### src/rtl/ifu_prefetch_if.sv
// Fetch-unit bus bundle: memory request/response, redirect and decode-side
// handshake. The fetch unit connects as master; memory and decode together
// form the slave side.
interface ifu_prefetch_if #(
  parameter int DATA_WIDTH = 32,
  parameter int ADDR_WIDTH = 32
);
  logic                  ifu_prefetch_req_valid_out;
  logic [ADDR_WIDTH-1:0] ifu_prefetch_req_addr_out;
  logic                  ifu_prefetch_req_ready_in;
  logic                  ifu_prefetch_resp_valid_in;
  logic [DATA_WIDTH-1:0] ifu_prefetch_resp_data_in;
  logic                  ifu_prefetch_redirect_valid_in;
  logic [ADDR_WIDTH-1:0] ifu_prefetch_redirect_addr_in;
  logic                  ifu_prefetch_out_valid_out;
  logic [DATA_WIDTH-1:0] ifu_prefetch_out_instr_out;
  logic [ADDR_WIDTH-1:0] ifu_prefetch_out_pc_out;
  logic                  ifu_prefetch_out_ready_in;

  modport master (
    output ifu_prefetch_req_valid_out, ifu_prefetch_req_addr_out,
    input  ifu_prefetch_req_ready_in,
    input  ifu_prefetch_resp_valid_in, ifu_prefetch_resp_data_in,
    input  ifu_prefetch_redirect_valid_in, ifu_prefetch_redirect_addr_in,
    output ifu_prefetch_out_valid_out, ifu_prefetch_out_instr_out, ifu_prefetch_out_pc_out,
    input  ifu_prefetch_out_ready_in
  );

  modport slave (
    input  ifu_prefetch_req_valid_out, ifu_prefetch_req_addr_out,
    output ifu_prefetch_req_ready_in,
    output ifu_prefetch_resp_valid_in, ifu_prefetch_resp_data_in,
    output ifu_prefetch_redirect_valid_in, ifu_prefetch_redirect_addr_in,
    input  ifu_prefetch_out_valid_out, ifu_prefetch_out_instr_out, ifu_prefetch_out_pc_out,
    output ifu_prefetch_out_ready_in
  );
endinterface

### src/rtl/ifu_prefetch.sv
// Instruction fetch unit: owns the fetch PC, issues credit-limited sequential
// requests, buffers in-order responses in a prefetch FIFO and hands {instr, pc}
// to decode. Redirects flush the FIFO and drop responses still in flight.
// Optional: define IFU_PREFETCH_BYPASS_EN for a zero-cycle path from a
// response into an empty FIFO straight to decode.
module ifu_prefetch #(
  parameter int                    DATA_WIDTH = 32,
  parameter int                    ADDR_WIDTH = 32,
  parameter int                    FIFO_DEPTH = 4,
  parameter int                    PC_STEP    = 4,
  parameter logic [ADDR_WIDTH-1:0] RESET_ADDR = '0
) (
  input  logic           ifu_prefetch_clock_in,
  input  logic           ifu_prefetch_reset_in,
  ifu_prefetch_if.master bus
);
  localparam int CW = $clog2(FIFO_DEPTH + 1);
  localparam int PW = $clog2(FIFO_DEPTH);
  localparam logic [ADDR_WIDTH-1:0] STEP  = ADDR_WIDTH'(PC_STEP);
  localparam logic [ADDR_WIDTH-1:0] ALIGN = ~(ADDR_WIDTH'(PC_STEP - 1));

  logic [ADDR_WIDTH-1:0]                 fetch_pc_q, resp_pc_q;
  logic [FIFO_DEPTH-1:0][ADDR_WIDTH-1:0] pc_mem_q;
  logic [FIFO_DEPTH-1:0][DATA_WIDTH-1:0] instr_mem_q;
  logic [PW-1:0]                         rd_ptr_q, wr_ptr_q;
  logic [CW-1:0]                         cnt_q, outs_q, disc_q;

  logic          redir, hs, rsp, keep, push, pop, byp_take, not_empty, out_vld;
  logic [CW:0]   used;
  logic [CW-1:0] outs_d;

  assign redir     = bus.ifu_prefetch_redirect_valid_in;
  assign rsp       = bus.ifu_prefetch_resp_valid_in;
  assign not_empty = (cnt_q != '0);
  // Credit counts buffered plus in-flight words so every response has a slot.
  assign used      = {1'b0, cnt_q} + {1'b0, outs_q};

  assign bus.ifu_prefetch_req_valid_out = ifu_prefetch_reset_in && (used < (CW+1)'(FIFO_DEPTH));
  assign bus.ifu_prefetch_req_addr_out  = fetch_pc_q;
  assign hs     = bus.ifu_prefetch_req_valid_out & bus.ifu_prefetch_req_ready_in;
  assign keep   = rsp & (disc_q == '0);
  assign outs_d = outs_q + CW'(hs) - CW'(rsp);

`ifdef IFU_PREFETCH_BYPASS_EN
  logic byp;
  assign byp      = keep & ~not_empty;
  assign out_vld  = ~redir & (not_empty | byp);
  assign byp_take = byp & ~redir & bus.ifu_prefetch_out_ready_in;
  assign bus.ifu_prefetch_out_instr_out = not_empty ? instr_mem_q[rd_ptr_q] : bus.ifu_prefetch_resp_data_in;
  assign bus.ifu_prefetch_out_pc_out    = not_empty ? pc_mem_q[rd_ptr_q]    : resp_pc_q;
`else
  assign out_vld  = ~redir & not_empty;
  assign byp_take = 1'b0;
  assign bus.ifu_prefetch_out_instr_out = instr_mem_q[rd_ptr_q];
  assign bus.ifu_prefetch_out_pc_out    = pc_mem_q[rd_ptr_q];
`endif

  assign bus.ifu_prefetch_out_valid_out = out_vld;
  assign push = keep & ~redir & ~byp_take;
  assign pop  = out_vld & bus.ifu_prefetch_out_ready_in & not_empty;

  // PCs, counters and FIFO storage; redirect overrides push/pop/increment.
  always_ff @(posedge ifu_prefetch_clock_in or negedge ifu_prefetch_reset_in) begin
    if (!ifu_prefetch_reset_in) begin
      fetch_pc_q  <= RESET_ADDR;
      resp_pc_q   <= RESET_ADDR;
      pc_mem_q    <= {FIFO_DEPTH{RESET_ADDR}};
      instr_mem_q <= '0;
      rd_ptr_q    <= '0;
      wr_ptr_q    <= '0;
      cnt_q       <= '0;
      outs_q      <= '0;
      disc_q      <= '0;
    end else begin
      outs_q <= outs_d;
      if (redir) begin
        fetch_pc_q <= bus.ifu_prefetch_redirect_addr_in & ALIGN;
        resp_pc_q  <= bus.ifu_prefetch_redirect_addr_in & ALIGN;
        rd_ptr_q   <= wr_ptr_q;
        cnt_q      <= '0;
        disc_q     <= outs_d;
      end else begin
        if (hs) fetch_pc_q <= fetch_pc_q + STEP;
        if (rsp && !keep) disc_q <= disc_q - 1'b1;
        if (keep) resp_pc_q <= resp_pc_q + STEP;
        if (push) begin
          pc_mem_q[wr_ptr_q]    <= resp_pc_q;
          instr_mem_q[wr_ptr_q] <= bus.ifu_prefetch_resp_data_in;
          wr_ptr_q              <= wr_ptr_q + 1'b1;
        end
        if (pop) rd_ptr_q <= rd_ptr_q + 1'b1;
        cnt_q <= cnt_q + CW'(push) - CW'(pop);
      end
    end
  end
endmodule

### src/flat_wrapper.sv
// flat-port wrapper written by rule: the top's interface ports become plain ports
module ifu_prefetch_flat 
#(
  parameter int                    DATA_WIDTH = 32,
  parameter int                    ADDR_WIDTH = 32,
  parameter int                    FIFO_DEPTH = 4,
  parameter int                    PC_STEP    = 4,
  parameter logic [ADDR_WIDTH-1:0] RESET_ADDR = '0
)
  (ifu_prefetch_clock_in, ifu_prefetch_reset_in, bus_ifu_prefetch_req_valid_out, bus_ifu_prefetch_req_addr_out, bus_ifu_prefetch_req_ready_in, bus_ifu_prefetch_resp_valid_in, bus_ifu_prefetch_resp_data_in, bus_ifu_prefetch_redirect_valid_in, bus_ifu_prefetch_redirect_addr_in, bus_ifu_prefetch_out_valid_out, bus_ifu_prefetch_out_instr_out, bus_ifu_prefetch_out_pc_out, bus_ifu_prefetch_out_ready_in);
  ifu_prefetch_if #(.DATA_WIDTH(DATA_WIDTH), .ADDR_WIDTH(ADDR_WIDTH)) bus_i ();
  input  logic ifu_prefetch_clock_in;
  input  logic ifu_prefetch_reset_in;
  output wire logic [$bits(bus_i.ifu_prefetch_req_valid_out)-1:0] bus_ifu_prefetch_req_valid_out;
  output wire logic [$bits(bus_i.ifu_prefetch_req_addr_out)-1:0] bus_ifu_prefetch_req_addr_out;
  input wire logic [$bits(bus_i.ifu_prefetch_req_ready_in)-1:0] bus_ifu_prefetch_req_ready_in;
  input wire logic [$bits(bus_i.ifu_prefetch_resp_valid_in)-1:0] bus_ifu_prefetch_resp_valid_in;
  input wire logic [$bits(bus_i.ifu_prefetch_resp_data_in)-1:0] bus_ifu_prefetch_resp_data_in;
  input wire logic [$bits(bus_i.ifu_prefetch_redirect_valid_in)-1:0] bus_ifu_prefetch_redirect_valid_in;
  input wire logic [$bits(bus_i.ifu_prefetch_redirect_addr_in)-1:0] bus_ifu_prefetch_redirect_addr_in;
  output wire logic [$bits(bus_i.ifu_prefetch_out_valid_out)-1:0] bus_ifu_prefetch_out_valid_out;
  output wire logic [$bits(bus_i.ifu_prefetch_out_instr_out)-1:0] bus_ifu_prefetch_out_instr_out;
  output wire logic [$bits(bus_i.ifu_prefetch_out_pc_out)-1:0] bus_ifu_prefetch_out_pc_out;
  input wire logic [$bits(bus_i.ifu_prefetch_out_ready_in)-1:0] bus_ifu_prefetch_out_ready_in;
  assign bus_ifu_prefetch_req_valid_out = bus_i.ifu_prefetch_req_valid_out;
  assign bus_ifu_prefetch_req_addr_out = bus_i.ifu_prefetch_req_addr_out;
  assign bus_i.ifu_prefetch_req_ready_in = bus_ifu_prefetch_req_ready_in;
  assign bus_i.ifu_prefetch_resp_valid_in = bus_ifu_prefetch_resp_valid_in;
  assign bus_i.ifu_prefetch_resp_data_in = bus_ifu_prefetch_resp_data_in;
  assign bus_i.ifu_prefetch_redirect_valid_in = bus_ifu_prefetch_redirect_valid_in;
  assign bus_i.ifu_prefetch_redirect_addr_in = bus_ifu_prefetch_redirect_addr_in;
  assign bus_ifu_prefetch_out_valid_out = bus_i.ifu_prefetch_out_valid_out;
  assign bus_ifu_prefetch_out_instr_out = bus_i.ifu_prefetch_out_instr_out;
  assign bus_ifu_prefetch_out_pc_out = bus_i.ifu_prefetch_out_pc_out;
  assign bus_i.ifu_prefetch_out_ready_in = bus_ifu_prefetch_out_ready_in;
  ifu_prefetch #(.DATA_WIDTH(DATA_WIDTH), .ADDR_WIDTH(ADDR_WIDTH), .FIFO_DEPTH(FIFO_DEPTH), .PC_STEP(PC_STEP), .RESET_ADDR(RESET_ADDR)) u_core (.ifu_prefetch_clock_in(ifu_prefetch_clock_in), .ifu_prefetch_reset_in(ifu_prefetch_reset_in), .bus(bus_i));
endmodule
### config.mk
export PLATFORM = ihp-sg13g2
export DESIGN_NAME = ifu_prefetch_flat
export DESIGN_NICKNAME = d
export VERILOG_FILES = /design/src/rtl/ifu_prefetch_if.sv /design/src/rtl/ifu_prefetch.sv /design/src/flat_wrapper.sv
export SDC_FILE = /design/constraint.sdc
export NUM_CORES = 1
export LEC_CHECK = 0
export ABC_CLOCK_PERIOD_IN_PS = 2200
export BUFFER_PORTS_ARGS = -buffer_cell sg13g2_buf_1
export CORE_MARGIN = 25
export CORE_UTILIZATION = 40
export CTS_BUF_LIST = sg13g2_buf_8 sg13g2_buf_16
export DETAILED_ROUTE_END_ITERATION = 7
export GPL_TIMING_DRIVEN = 0
export PLACE_DENSITY = 0.62
export REMOVE_ABC_BUFFERS = 1
export SYNTH_ARGS = -nofsm -noshare
export SYNTH_HDL_FRONTEND = slang
export SYNTH_SLANG_ARGS = --single-unit
### constraint.sdc
create_clock -name ifu_prefetch_clock_in -period 2.2 [get_ports ifu_prefetch_clock_in]
set_input_delay 0.22 -clock ifu_prefetch_clock_in [delete_from_list [all_inputs] [get_ports ifu_prefetch_clock_in]]
set_output_delay 0.22 -clock ifu_prefetch_clock_in [all_outputs]
set_load 0.02 [all_outputs]
# Word-level counts from Yosys, hierarchy flattened

Index checks and enable logic that the tools add are counted.

$add $sub $neg: 10
Order comparisons: 4
Mux-type cells: 17
Bitwise gates (word level): 7
Reduce and logical (&&, ||, !) cells: 11

Operators with widths:

| cell                    | count |
|---|---|
| $bwmux W128             | 2 |
| $mux W32                | 7 |
| $bmux W32 S2            | 2 |
| $add A32 B3 Y32 const B | 2 |
| $demux W32 S2           | 1 |
| $mux W3                 | 3 |
| $reduce_bool A2 Y1      | 4 |
| $add A3 B1 Y3           | 2 |
| $and A1 B1 Y1           | 6 |
| $lt A2 B3 Y1 const B    | 2 |
| $sub A3 B1 Y3           | 2 |
| $add A2 B1 Y2 const B   | 2 |
| $add A3 B3 Y4           | 1 |
| $lt A4 B3 Y1 const B    | 1 |
| $mux W2                 | 2 |
| $logic_and A1 B1 Y1     | 3 |
| $logic_not A3 Y1        | 1 |
| $reduce_bool A3 Y1      | 1 |
| $sub A3 B1 Y3 const B   | 1 |
| $ge A2 B1 Y1 const B    | 1 |
| $reduce_and A2 Y1       | 1 |
| $logic_not A1 Y1        | 1 |
| $not A1 Y1              | 1 |

Bits in registers: 333

# Longest topological paths before layout

Gate-level depths: netlist of run 1.

Depth in word-level cells: 7
Gate-level depth with buffers: 8

# Worst setup path before layout of run 1

OpenSTA, ideal clock, no wires.

Path kind: flip-flop to flip-flop
From: register u_core.fetch_pc_q[9] (netlist: u_core.bus.ifu_prefetch_req_addr_out[9])
To: register u_core.fetch_pc_q[30] (netlist: u_core.bus.ifu_prefetch_req_addr_out[30])
Library setup time: 0.122 ns
Arrival time: 1.188 ns
Required time: 2.078 ns
Setup slack: 0.889 ns
Cell stages (with the launch flop): 8
Period minus slack after synthesis: 1.311 ns
Cells stage by stage: dfrbpq_1 > and4_1 > buf_1 > nand2_1 > nor4_2 > buf_8 > and4_1 > nor3_2

Cells in the longest elaborated chain, start to end: 3

Ends and longest elaborated chain:

| what                     | RTL line           | text |
|---|---|---|
| start: declaration       | ifu_prefetch.sv:22 | `logic [ADDR_WIDTH-1:0] fetch_pc_q, resp_pc_q;` |
| start signal: assignment | ifu_prefetch.sv:77 | `fetch_pc_q <= bus.ifu_prefetch_redirect_addr_in & ALIGN;` |
| start signal: assignment | ifu_prefetch.sv:83 | `if (hs) fetch_pc_q <= fetch_pc_q + STEP;` |
| $add A32 B3 Y32          | ifu_prefetch.sv:83 |  |
| $mux W32                 | ifu_prefetch.sv:83 |  |
| $mux W32                 | ifu_prefetch.sv:76 | `if (redir) begin` |

No other way between the ends. The select of a mux whose other input is x is not followed.
A chain may end at the register's enable or synchronous reset.

# Worst setup path after layout of run 1

From: register u_core.rd_ptr_q[0]
To: output port bus_ifu_prefetch_out_pc_out[18]

Cells in the longest elaborated chain, start to end: 2

Ends and longest elaborated chain:

| what                           | RTL line           | text |
|---|---|---|
| start: declaration             | ifu_prefetch.sv:25 | `logic [PW-1:0] rd_ptr_q, wr_ptr_q;` |
| start signal: assignment       | ifu_prefetch.sv:79 | `rd_ptr_q <= wr_ptr_q;` |
| start signal: assignment       | ifu_prefetch.sv:91 | `if (pop) rd_ptr_q <= rd_ptr_q + 1'b1;` |
| $bmux W32 S2                   | ifu_prefetch.sv:55 | `assign bus.ifu_prefetch_out_pc_out = pc_mem_q[rd_ptr_q];` |
| $mux W32 (implied by the code) | ifu_prefetch.sv:55 |  |
| end: declaration               | flat_wrapper.sv:23 | `output wire logic [$bits(bus_i.ifu_prefetch_out_pc_out)-1:0] bus_ifu_prefetch_out_pc_out;` |

No other way between the ends. The select of a mux whose other input is x is not followed.

==> summary by stage, run 1 <==
STA
Measured against its own limit, the worst slew margin works out to 78.3%. For the pin with the worst max-slew slack, the measured transition is between 0.5 and 0.6 ns. Setup repair after global routing left no endpoint under its margin. The number of failing setup endpoints in the final timing report is 0. The worst path uses a little over nine tenths of the clock period.

The final worst slack is between 0.09 and 0.1 ns. For this run, the top clock speed supported by timing is roughly 480 MHz. The total count of max-transition violations in the final report is 0.

The worst-case clock skew is about 0.0056 ns. The time the worst path needs with I/O delays and setup is between 2 and 2.5 ns. The number of failing hold endpoints at the final stage is 0. The max-fanout violation count is 0.

Critical path
Data arrives at the worst endpoint at between 1.5 and 2 ns. The kind of end point of the critical path is an output pin. The setup slack of the most critical reg-to-reg path is between 0.15 and 0.2 ns. The reg-to-reg startpoint is u_core.disc_q[1]$_DFFE_PN0P_. In this run the critical register-to-register path is captured at u_core.pc_mem_q[19]$_DFFE_PN0P_. The peak fanout along the critical path is 8. The path type of the worst setup path is flip-flop to output pin. The kind of launch point of the worst setup path is a flip-flop.

Measured in cells, the most critical reg-to-reg path has a length of 8. The data required time at the worst endpoint is 1.98 ns.

Power
The total power density per cell area is approximately 680 nW/um^2. The worst-case IR drop observed on VDD is ~8.5 mV. Sequential cells account for 53.4% of the total power. After layout, the design draws a total of between 0.02 and 0.025 W.

The analysis attributes to cell leakage a power of 2570 nW. Of the total power, the clock network draws about a quarter. The cell-internal power is roughly 0.017 W.

The switching component of the power is approximately 0.0046 W. Of the total power, the share spent switching nets is approximately 22%. The logic gate share of total power is 21.6%.

Placed design
Summed over all nets, the half-perimeter wirelength after detailed placement is 45000 um. The total placed instance area is approximately 29000 sq um. The last weighted congestion value of the routability-driven placer is around 0.53.

The total placed cells including tap cells is roughly 1300. The quantity of I/O buffers inserted on ports is 161. Timing analysis after detailed placement gives a worst setup slack of -1.05 ns.

Clock network
The clock tree buffer depth is 3. The number of clock sinks seen by CTS is around 320. The clock-pin slew on the worst setup and hold paths is about 0.030 ns.

For this design, the CTS-stage hold fixing added 0 buffers. The cell chosen for the clock root is sg13g2_buf_8. The H-tree was split into 3 levels. TritonCTS created 50 clock buffers. TritonCTS built the clock tree. For the worst-skew pair, the clock arrives at the later sink with an insertion delay of approximately 0.33 ns.

Route
After detailed routing, the average wire length per cell comes to between 40 and 50 um. Across all layers, the routed design uses roughly 9500 vias. The number of routed nets with antenna violations is 0. The first routing iteration left between 300 and 400 violations. The detailed-route DRC error count is 0. The first-pass detailed-route iteration total is 4. Summed over all layers, the routed wires come to approximately 60000 um. Using the TritonRoute via totals, the vias-per-cell ratio works out to 6.99.

Synthesis
By area the synthesized netlist is led by sg13g2_dfrbpq_1, sg13g2_mux2_1, sg13g2_mux4_1. Counting every instance in the synthesized netlist gives 1093. In this run the cell area of the synthesized design comes to about 28000 sq um. In the synthesized netlist, the cells that appear most often are sg13g2_dfrbpq_1, sg13g2_mux2_1, sg13g2_mux4_1, sg13g2_buf_1, sg13g2_nor4_1. The top cell type's share of synthesized area is between 50% and 60%.

The number of synthesized register bits is 321. The average footprint of a synthesized cell is between 20 and 30 sq um. Summed over all instances, the cell type with the most area after synthesis is sg13g2_dfrbpq_1. In the post-synthesis netlist, the cell with the most instances is sg13g2_dfrbpq_1. The post-synthesis sequential area ratio is a little under three fifths.

The count of different cell masters after synthesis is 36. The dominant synthesized flop cell is sg13g2_dfrbpq_1. The yosys synthesis warning count is 1.

Hold path
The startpoint identified for the worst hold timing path is bus_ifu_prefetch_redirect_addr_in[5]. The instance count along the most critical hold path is 3. The path category of the worst min-delay check is input port to flip-flop. The end point of the most critical hold path is u_core.resp_pc_q[5]$_DFFE_PN0P_.

Final layout
The post-route netlist has 6.81% of its cells at a drive strength greater than 1. The final non-filler cell total is 1365. The net count of the finished layout is 1428. The total inserted antenna cells is 0. The area growth from synthesis to final layout is 12.2%. The total non-filler cell area in the finished layout is ~31000 sq um.

Floorplan
The inserted tap cell count is 0. Measured along the y axis, the die boundary spans 315 um. The die covers between 90000 and 100000 sq um. The initial core utilization is approximately two fifths. The chip width is approximately 310 um. ~170 I/O pins were placed. Row generation in the floorplan step produced slightly below 70 rows. The region available for standard cell placement spans 68900 sq um.

GRT
The aggregate global routing overflow is 0. The pin count of the biggest net entering global routing is 9. The wire length of the first global-routing pass is ~87000 um. The initial antenna violation count is 1. The via count of the first global-routing pass was 10600. In the global route stage, overall resource usage came out at 7.76%.

Status
The run finished with clean final reports.

Flow run
The tool flagged a number of max-cap violations equal to 0.
[through the flow]
stage / setup TNS [ns] / util [%] / hold slack (ns)
6_report: 0 / 45.7 / 0.0840
5_1_grt: 0 / 45.7 / 0.0462
4_1_cts: 0 / 45.7 / 0.0498
3_5_place_dp: -21.14 / 42.1 / 0.303
3_3_place_gp: -3447.14 / 40.4 / 0.295
2_1_floorplan: -480.35 / - / 0.273
[critical path, cell delays in order (launching register included)]
cell and delay, ns:
sg13g2_dfrbpq_1 0.18, sg13g2_buf_1 0.23, sg13g2_buf_1 0.23, sg13g2_buf_1 0.26
sg13g2_buf_4 0.25, sg13g2_mux4_1 0.28, sg13g2_buf_1 0.13
[power by group through the flow]
stage	Combinational [W]	Clock [W]	Sequential (W)
global placement	0.00507	0	0.0120
global route	0.00501	0.00557	0.0116
floorplan	0.00358	0	0.0115
detailed placement	0.00469	0	0.0114
finish	0.00461	0.00532	0.0114
CTS	0.00471	0.00535	0.0114
[how the worst max path moves through the flow]
stage | startpoint | end | slack, ns | cells past startpoint
after floorplan | bus_ifu_prefetch_resp_valid_in | u_core.instr_mem_q[32]$_DFFE_PN0P_ | -2.80 | 4
after global placement | ifu_prefetch_reset_in | u_core.bus.ifu_prefetch_req_addr_out[26]$_DFFE_PN0P_ | -7.53 | 6
after detailed placement | ifu_prefetch_reset_in | u_core.bus.ifu_prefetch_req_addr_out[27]$_DFFE_PN0P_ | -1.05 | 15
after CTS | u_core.rd_ptr_q[0]$_DFFE_PN0P_ | bus_ifu_prefetch_out_pc_out[18] | 0.007 | 6
after global routing | u_core.disc_q[1]$_DFFE_PN0P_ | u_core.instr_mem_q[7]$_DFFE_PN0P_ | 0.004 | 8
final | u_core.rd_ptr_q[0]$_DFFE_PN0P_ | bus_ifu_prefetch_out_pc_out[18] | 0.1 | 6
[state kept, by name, summed over array words and instances (netlist names)]
signal / cells
u_core.cnt_q: 3
u_core.wr_ptr_q: 2
u_core.disc_q: 3
u_core.resp_pc_q: 30
u_core.bus.ifu_prefetch_req_addr_out: 30
u_core.outs_q: 3
u_core.instr_mem_q: 128
u_core.pc_mem_q: 120
u_core.rd_ptr_q: 2
[layout make-up]
cell class / count / area, sq um
Sequential cell: 321 / 15700
Fill cell: 3793 / 37400
Timing Repair Buffer: 322 / 2390
Multi-Input combinational cell: 639 / 10800
Tie cell: 4 / 29.0
Inverter: 20 / 109
Clock inverter: 1 / 5.44
Clock buffer: 58 / 2430
[what timing repair did]
action / 4_1_cts / 5_1_grt
resized for setup: 11 / 11
cloned: 0 / 0
setup endpoints to repair: 32 / 40
pin swaps: 1 / 0
setup buffers: 2 / 0
[per-layer routing]
| metal | up-vias | wire, um | global-route usage, % |
|---|---|---|---|
| Metal1 | 4826 | - | - |
| Metal2 | 4630 | 30400 | 18.3 |
| Metal3 | 77 | 28000 | 13.2 |
| Metal4 | 4 | 363 | 0 |
| Metal5 | - | 21 | 0 |
[placed cells by master (no fill, tap or decap), types with 2 or more instances in the layout]
| master | n |
|---|---|
| sg13g2_or2_1 | 8 |
| sg13g2_o21ai_1 | 6 |
| sg13g2_nor2b_1 | 4 |
| sg13g2_nor2_2 | 2 |
| sg13g2_a21oi_1 | 28 |
| sg13g2_xor2_1 | 28 |
| sg13g2_mux2_1 | 289 |
| sg13g2_nor3_1 | 13 |
| sg13g2_and2_1 | 4 |
| sg13g2_a21o_1 | 3 |
| sg13g2_buf_16 | 49 |
| sg13g2_nand4_1 | 16 |
| sg13g2_inv_1 | 21 |
| sg13g2_nor4_1 | 33 |
| sg13g2_and3_1 | 7 |
| sg13g2_tielo | 4 |
| sg13g2_nor3_2 | 8 |
| sg13g2_mux4_1 | 62 |
| sg13g2_nand3_1 | 21 |
| sg13g2_buf_8 | 9 |
| sg13g2_buf_4 | 3 |
| sg13g2_nand2_1 | 23 |
| sg13g2_buf_2 | 17 |
| sg13g2_nor4_2 | 2 |
| sg13g2_nand3b_1 | 2 |
| sg13g2_and4_1 | 19 |
| sg13g2_nor2_1 | 22 |
| sg13g2_dfrbpq_1 | 321 |
| sg13g2_nand2b_1 | 4 |
| sg13g2_xnor2_1 | 29 |
| sg13g2_buf_1 | 302 |
[kinds of logic (layout without fill, tap and decap cells)]
family                    count (synthesis)  after routing  share of synthesized area [%]
AOI/OAI and AO/OA                        39             39                           1.34
buffers and inverters                   132            401                           5.50
muxes                                   351            351                           27.1
other                                     1              4                         0.0259
and+or+nand+nor                         192            192                           7.08
DFF                                     321            321                           56.0
xor gates and xnor gates                 57             57                           2.95
(Power assumes the default switching activity.)
==> inputs of run 2 (changes only) <==
Settings changed: ABC_CLOCK_PERIOD_IN_PS 2200 to 2380.
Clock period 2.2 ns to 2.38 ns, I/O delays scaled along.
==> run 2 against run 1 <==
Against the previous run: total power fell by 7.6%; worst setup slack improved by 0.092 ns; first-iteration DRC count rose by 12%; hold slack improved by 0.019 ns; clock-buffer cell count did not move; critical path depth rose by 9; non-clock buffer count did not move; sequential share of layout area rose by 0.052 points.
==> summary by stage, run 2 (same netlist as run 1, synthesis figures left out) <==
Final layout
Leaving out fill and tap cells, the most frequent cells in the layout are sg13g2_dfrbpq_1, sg13g2_buf_1, sg13g2_mux2_1, sg13g2_mux4_1, sg13g2_buf_16. The top register by number of flip-flops is u_core.instr_mem_q. The area growth from synthesis to final layout is 12.1%. The share of post-route cells with drive strength above 1 came to 6.15% (-0.66 points). The most common cell after layout, fill and taps aside is sg13g2_dfrbpq_1. The largest registers in the layout are u_core.instr_mem_q (128), u_core.pc_mem_q (120).

The final-stage net count is 1428 (unchanged). The storage element area is 15700 sq um (unchanged). The fill cell instance count of the final layout was 3797 (+0.11%). The total non-filler cell area in the finished layout is 31500 sq um (-0.10%).

The flip-flop count of the largest register, all copies and words added was 128 (unchanged). The multi-input combinational cell area came to 10800 sq um (unchanged). The total inserted antenna cells is 0 (unchanged).

Power
The cell-internal power was 0.0154 W (-7.6%). The total power density per cell area came to 626 nW/um^2 (-7.5%). The switching component of the power was 0.00424 W (-7.6%). The part of the total power dissipated in sequential elements is 53.4% (about the same). The total leakage power was 2570 nW (about the same).

The clock network power share was 25.0% (about the same). The logic gate share of total power is 21.6% (about the same). The peak ir drop on the vdd network is 7.82 mV (-7.6%).

The switching power share of the total is 21.6% (about the same). The total power came to 0.0197 W (-7.6%).

Clock network
The number of H-tree branching levels is 3 (unchanged). The number of clock sinks seen by CTS is 321 (unchanged). The cell chosen for the clock root is sg13g2_buf_8. TritonCTS built the clock tree.

The clock latency of the later-clocked register in the worst-skew pair is 0.33 ns (about the same). The total CTS buffers is 50 (unchanged). The clock-pin slew on the worst setup and hold paths is 0.03 ns (about the same). The clock tree buffer depth is 3 (unchanged).

Route
The sum of routed wire length over all layers is 58800 um (about the same). The first-pass detailed-route iteration total came to 4 (unchanged). The detailed-route DRC error count was 0 (unchanged). The number of routed nets with antenna violations is 0 (unchanged). The post-detailed-route via-to-cell ratio is 6.98 (-0.16%). The detail-routed net length per standard cell came to 43.1 um (about the same). The number of design-rule violations left by the first detailed-router iteration was 379 (+12%). The total number of vias came to 9522 (-0.16%).

GRT
The aggregate global routing overflow is 0 (unchanged). The wire length of the first global-routing pass was 86900 um (about the same). The pin count of the biggest net entering global routing came to 9 (unchanged). The via count of the first global-routing pass is 10600 (+0.038%). The Metal4 track demand over resource in global routing was 0% (unchanged). The busiest layer in global routing is Metal2. The initial antenna violation count is 1 (unchanged). The global-route usage over all layers was 7.75% (about the same). The global routing usage on Metal2 is 18.3% (about the same). The Metal3 layer usage reported by global route is 13.2% (about the same).

Floorplan
The chip width was 315 um (unchanged). The inserted tap cell count was 0 (unchanged). The area of the die was 99200 sq um (unchanged). The standard cell core area is 68900 sq um (unchanged).

The chip height came to 315 um (unchanged). The count of pins on the block boundary was 168 (unchanged). The placement row count is 69 (unchanged).

The initial core utilization came to 40.8% (unchanged).

Flow run
The number of max-cap violations is 0 (unchanged).

Critical path
The data required time at the worst endpoint came to 2.58 ns (+0.60 ns). The peak fanout along the critical path is 8 (unchanged). The cell type with the highest occurrence count on the critical path is sg13g2_buf_2.

Walking the worst path, the cells encountered are buf_2 > buf_2 > buf_2 > buf_2 > nor2b_1 > nand3_1 > buf_2 > buf_2 > buf_2 > nor4_2 > buf_2 > buf_1 > buf_2 > and4_1 > nor3_2. On the critical path, the stage with the largest delay is an instance of sg13g2_buf_2. The worst setup path is captured at a flip-flop.

The delay of the slowest critical-path stage is 0.18 ns (-0.10 ns). STA classifies the critical path startpoint as an input port. The data arrival time of the critical path is 2.39 ns (+0.51 ns). The path type of the worst setup path is input port to flip-flop.

Placed design
The total placed instance area was 29000 sq um (unchanged). The detailed placement HPWL was 45000 um (unchanged). The pre-CTS setup slack is -0.889 ns (+0.162 ns). The quantity of I/O buffers inserted on ports came to 161 (unchanged).

The last weighted congestion value of the routability-driven placer is 0.535 (unchanged).

STA
The upper clock frequency limit is roughly 460 MHz. After layout, the minimum clock period comes to 2.19 ns. The final sum of negative setup slack was 0 ns (unchanged). The final worst hold slack came to 0.103 ns (+0.0185 ns). The final worst slack came to 0.190 ns (+0.0922 ns). The worst slew margin relative to its limit is 78.5% (+0.21 points).

The number of failing hold endpoints at the final stage is 0 (unchanged). Setup repair after global routing left no endpoint under its margin. Dividing the final minimum period by the clock period gives between 90% and 100%. The worst-case clock skew was 0.00644 ns (+0.000846 ns).

The actual slew at the worst max-slew pin is 0.540 ns (-0.00533 ns). The max-fanout violation count is 0 (unchanged). The number of failing setup endpoints in the final timing report is 0 (unchanged). The total count of max-transition violations in the final report is 0 (unchanged).

Hold path
The path class of the tightest hold or removal check is input port to flip-flop.

Status
The flow ran to the end, and the final reports show no timing, DRC or antenna violations.
[run 2: path summary, 6_finish.rpt]
| kind | startpoint | end | slack [ns] | cells past startpoint |
|---|---|---|---|---|
| worst min-delay path | bus_ifu_prefetch_redirect_addr_in[5] | u_core.resp_pc_q[5]$_DFFE_PN0P_ | 0.10 | 3 |
| worst max register to register | u_core.disc_q[1]$_DFFE_PN0P_ | u_core.instr_mem_q[7]$_DFFE_PN0P_ | 0.27 | 8 |
| max in group asynchronous | ifu_prefetch_reset_in | u_core.pc_mem_q[21]$_DFFE_PN0P_ | 0.94 | 6 |
| worst max-delay path | ifu_prefetch_reset_in | u_core.bus.ifu_prefetch_req_addr_out[27]$_DFFE_PN0P_ | 0.19 | 15 |
| worst min register to register | u_core.resp_pc_q[18]$_DFFE_PN0P_ | u_core.pc_mem_q[114]$_DFFE_PN0P_ | 0.30 | 1 |
| min in group asynchronous | ifu_prefetch_reset_in | u_core.pc_mem_q[62]$_DFFE_PN0P_ | 0.26 | 2 |
[run 2: timing repair]
action	CTS	global route
setup endpoints to repair	12	5
hold endpoints to repair	0	0
pin swaps	1	0
hold buffers	0	0
gates cloned	0	0
setup buffers	2	0
resized for setup	7	3
[run 2: power by group through the flow]
stage	logic [W]	clock network (W)	registers [W]
after floorplan	0.00331	0	0.0106
after global placement	0.00474	0	0.0111
after detailed placement	0.00434	0	0.0106
after CTS	0.00436	0.00495	0.0105
after global routing	0.00463	0.00514	0.0107
final	0.00425	0.00492	0.0105
[run 2: critical path: cells and delay by family]
kind          cells  cell delay [ns]
simple gates      5             0.62
buf+inv          10             1.53
[run 2: cell type report]
class / instances / share of cell area (%)
sequential: 321 / 50.0
inverter: 20 / 0.346
clock buffer: 58 / 7.74
timing repair buffer: 322 / 7.49
multi-input combinational: 639 / 34.3
tie: 4 / 0.0923
clock inverter: 1 / 0.0173
[run 2: per-layer routing]
metal	share of wire, %	vias up	wire, um
Metal2	51	4623	30200
Metal1	-	4822	-
Metal5	0	-	0
Metal4	0.82	0	482
Metal3	48	77	28100
[run 2: metrics by stage]
stage / util, % / std cells
3_3_place_gp: 40.4 / 1145
3_5_place_dp: 42.1 / 1305
4_1_cts: 45.7 / 1365
5_1_grt: 45.7 / 1365
2_1_floorplan: - / 984
6_report: 45.7 / 1365
==> inputs of run 3 (changes only) <==
Settings changed: CORE_MARGIN 25 to 20, CORE_UTILIZATION 40 to 49, PLACE_DENSITY 0.62 to 0.73.
==> run 3 against run 2 <==
Against the previous run: clock power about the same; utilization increased by 10 points; largest power group unchanged; combinational power about the same; die area decreased by 21%; global-route usage increased by 1.6 points; sequential cell count unchanged; non-clock buffer count unchanged; critical path depth decreased by 9; register-to-register slack got worse by 0.02 ns; clock skew increased by 0.0064 ns; cell count unchanged.
==> summary by stage, run 3 (same netlist as run 1, synthesis figures left out) <==
Power
The cell-internal power is 0.0154 W (about the same). The total power came to 0.0197 W (about the same). The clock network power share is 24.9% (about the same).

The logic gate share of total power is 21.6% (about the same). The total power density per cell area is 626 nW/um^2 (about the same). The switching component of the power is 0.00422 W (-0.49%).

The switching power share of the total is 21.5% (-0.084 points). The peak ir drop on the vdd network is 9.64 mV (+23%). The total leakage power was 1770 nW (-31%). The part of the total power dissipated in sequential elements is 53.6% (+0.2 points).

Route
The total number of vias came to 9687 (+1.7%). The number of routed nets with antenna violations is 0 (unchanged). The Metal4 layer wire length in the routed design came to 830 um (+72%). The detailed-route DRC error count came to 0 (unchanged). The number of design-rule violations left by the first detailed-router iteration was 442 (+17%). The first-pass detailed-route iteration total is 4 (unchanged).

The Metal2 layer wirelength in the final routing is 28800 um (-4.8%). The total Metal3 wirelength after detailed routing was 26300 um (-6.3%). The detail-routed net length per standard cell is 41.0 um (-4.9%). The post-detailed-route via-to-cell ratio came to 7.10 (+1.7%). The sum of routed wire length over all layers is 55900 um (-4.9%).

Placed design
The quantity of I/O buffers inserted on ports came to 161 (unchanged). The last weighted congestion value of the routability-driven placer was 0.520 (-2.7%). The total placed instance area is 29000 sq um (about the same).

The detailed placement HPWL was 41900 um (-6.8%). The pre-CTS setup slack is -1.01 ns (-0.124 ns).

Critical path
The data required time at the worst endpoint is 2.14 ns (-0.44 ns). The kind of end point of the critical path is an output pin. The peak fanout along the critical path is 8 (unchanged). The setup slack of the most critical reg-to-reg path is 0.25 ns (-0.02 ns). The data arrival time of the critical path was 1.99 ns (-0.40 ns). The kind of launch point of the worst setup path is a flip-flop. The path type of the worst setup path is flip-flop to output pin.

Floorplan
The initial core utilization came to 50.1% (+9.3 points). The standard cell core area is 56000 sq um (-19%). The chip height was 279 um (-11%). The area of the die is 78000 sq um (-21%). The count of pins on the block boundary is 168 (unchanged).

The chip width was 279 um (-11%). The inserted tap cell count is 0 (unchanged). The placement row count is 62 (-10%).

Final layout
In the final layout, the registers with the most flip-flops are u_core.instr_mem_q (128), u_core.pc_mem_q (120). The area growth from synthesis to final layout is 12.0% (about the same). The share of post-route cells with drive strength above 1 came to 5.79% (-0.37 points). The top register by number of flip-flops is u_core.instr_mem_q. The total inserted antenna cells is 0 (unchanged). The share of the core filled with cells in the final layout was 56.1% (+10 points). The final-stage net count is 1428 (unchanged). In the layout the commonest cells are sg13g2_dfrbpq_1, sg13g2_buf_1, sg13g2_mux2_1, sg13g2_mux4_1, sg13g2_buf_16. The total non-filler cell area in the finished layout is 31500 sq um (about the same). The most common cell after layout, fill and taps aside is sg13g2_dfrbpq_1. The fill cell instance count of the final layout is 2735 (-28%). The flip-flop count of the largest register, all copies and words added came to 128 (unchanged).

GRT
The initial antenna violation count is 0 (-1). The pin count of the biggest net entering global routing is 9 (unchanged). The aggregate global routing overflow is 0 (unchanged). The Metal4 track demand over resource in global routing came to 0.0332% (+0.033 points). The Metal3 layer usage reported by global route is 15.7% (+2.4 points). The global routing usage on Metal2 was 22.4% (+4.2 points).

The busiest layer in global routing is Metal2. The wire length of the first global-routing pass is 83600 um (-3.8%). The global-route usage over all layers is 9.37% (+1.6 points). The via count of the first global-routing pass was 10700 (+0.38%).

Clock network
The clock tree buffer depth is 3 (unchanged). The clock-pin slew on the worst setup and hold paths is 0.03 ns (about the same). The clock latency of the later-clocked register in the worst-skew pair is 0.32 ns (about the same).

The number of clock sinks seen by CTS came to 321 (unchanged). The TritonCTS clock tree is built. The cell chosen for the clock root is sg13g2_buf_8. The number of H-tree branching levels came to 3 (unchanged). The total CTS buffers is 50 (unchanged).

STA
The max-fanout violation count is 0 (unchanged). The number of failing setup endpoints in the final timing report was 0 (unchanged). The final sum of negative setup slack was 0 ns (unchanged). The worst-case clock skew is 0.0128 ns (+0.00637 ns). The actual slew at the worst max-slew pin is 0.746 ns (+0.206 ns). The upper clock frequency limit is 449 MHz (-1.6%).

The final critical-path share of the clock period was 93.6% (+1.5 points). The worst slew margin relative to its limit is 70.3% (-8.2 points). The time the worst path needs with I/O delays and setup is 2.23 ns (+0.0366 ns). The final worst slack is 0.153 ns (-0.0366 ns).

The number of failing hold endpoints at the final stage was 0 (unchanged). Setup repair after global routing left no endpoint under its margin. The total count of max-transition violations in the final report is 0 (unchanged).

Status
The run finished with clean final reports.

Flow run
The number of max-cap violations is 0 (unchanged).

Hold path
The path category of the worst min-delay check is input port to flip-flop.
run 3: final cells by class:
class,instances,area (sq um),share of cell area [%]
Sequential cell,321,15700,50.0
Multi-Input combinational cell,639,10800,34.3
Clock buffer,58,2430,7.74
Timing Repair Buffer,322,2350,7.48
Inverter,20,109,0.346
Tie cell,4,29.0,0.0923
Clock inverter,1,5.44,0.0173
run 3: layer usage:
layer | share of wire (%) | vias up
Metal2 | 51 | 4735
Metal1 | - | 4830
Metal3 | 47 | 122
Metal5 | 0 | -
Metal4 | 1.5 | 0
run 3: power groups by stage:
| stage | registers [W] | clock network, W | logic [W] |
|---|---|---|---|
| floorplan | 0.0106 | 0 | 0.00331 |
| global placement | 0.0111 | 0 | 0.00463 |
| detailed placement | 0.0106 | 0 | 0.00428 |
| CTS | 0.0105 | 0.00491 | 0.00431 |
| global route | 0.0107 | 0.00509 | 0.00457 |
| finish | 0.0105 | 0.00489 | 0.00424 |
run 3: timing repair:
action / in CTS / in global routing
endpoints found under the setup margin: 12 / 4
endpoints found under the hold margin: 0 / 0
gates cloned: 0 / 0
setup buffers: 3 / 0
gates resized for setup: 3 / 3
pin swaps: 2 / 0
hold buffers: 0 / 0
run 3: path summary, 6_finish.rpt:
check | endpoint | startpoint | cells after the start
worst max-delay path | bus_ifu_prefetch_out_instr_out[4] | u_core.rd_ptr_q[0]$_DFFE_PN0P_ | 6
worst min-delay path | u_core.bus.ifu_prefetch_req_addr_out[6]$_DFFE_PN0P_ | bus_ifu_prefetch_redirect_addr_in[6] | 3
worst max register to register | u_core.instr_mem_q[50]$_DFFE_PN0P_ | u_core.disc_q[1]$_DFFE_PN0P_ | 8
worst min register to register | u_core.pc_mem_q[106]$_DFFE_PN0P_ | u_core.resp_pc_q[10]$_DFFE_PN0P_ | 1
max in group asynchronous | u_core.instr_mem_q[115]$_DFFE_PN0P_ | ifu_prefetch_reset_in | 5
min in group asynchronous | u_core.resp_pc_q[24]$_DFFE_PN0P_ | ifu_prefetch_reset_in | 2
run 3: worst max-delay path: stages, from the launching register on:
cell and delay, ns:
sg13g2_dfrbpq_1 0.17, sg13g2_buf_1 0.14, sg13g2_buf_1 0.19, sg13g2_buf_1 0.40, sg13g2_buf_1 0.34, sg13g2_mux4_1 0.31
sg13g2_buf_1 0.13
run 3: stage by stage:
stage	hold WS, ns	instances
2_1_floorplan	0.281	984
3_3_place_gp	0.297	1145
3_5_place_dp	0.309	1303
4_1_cts	0.0904	1365
5_1_grt	0.0970	1365
6_report	0.119	1365
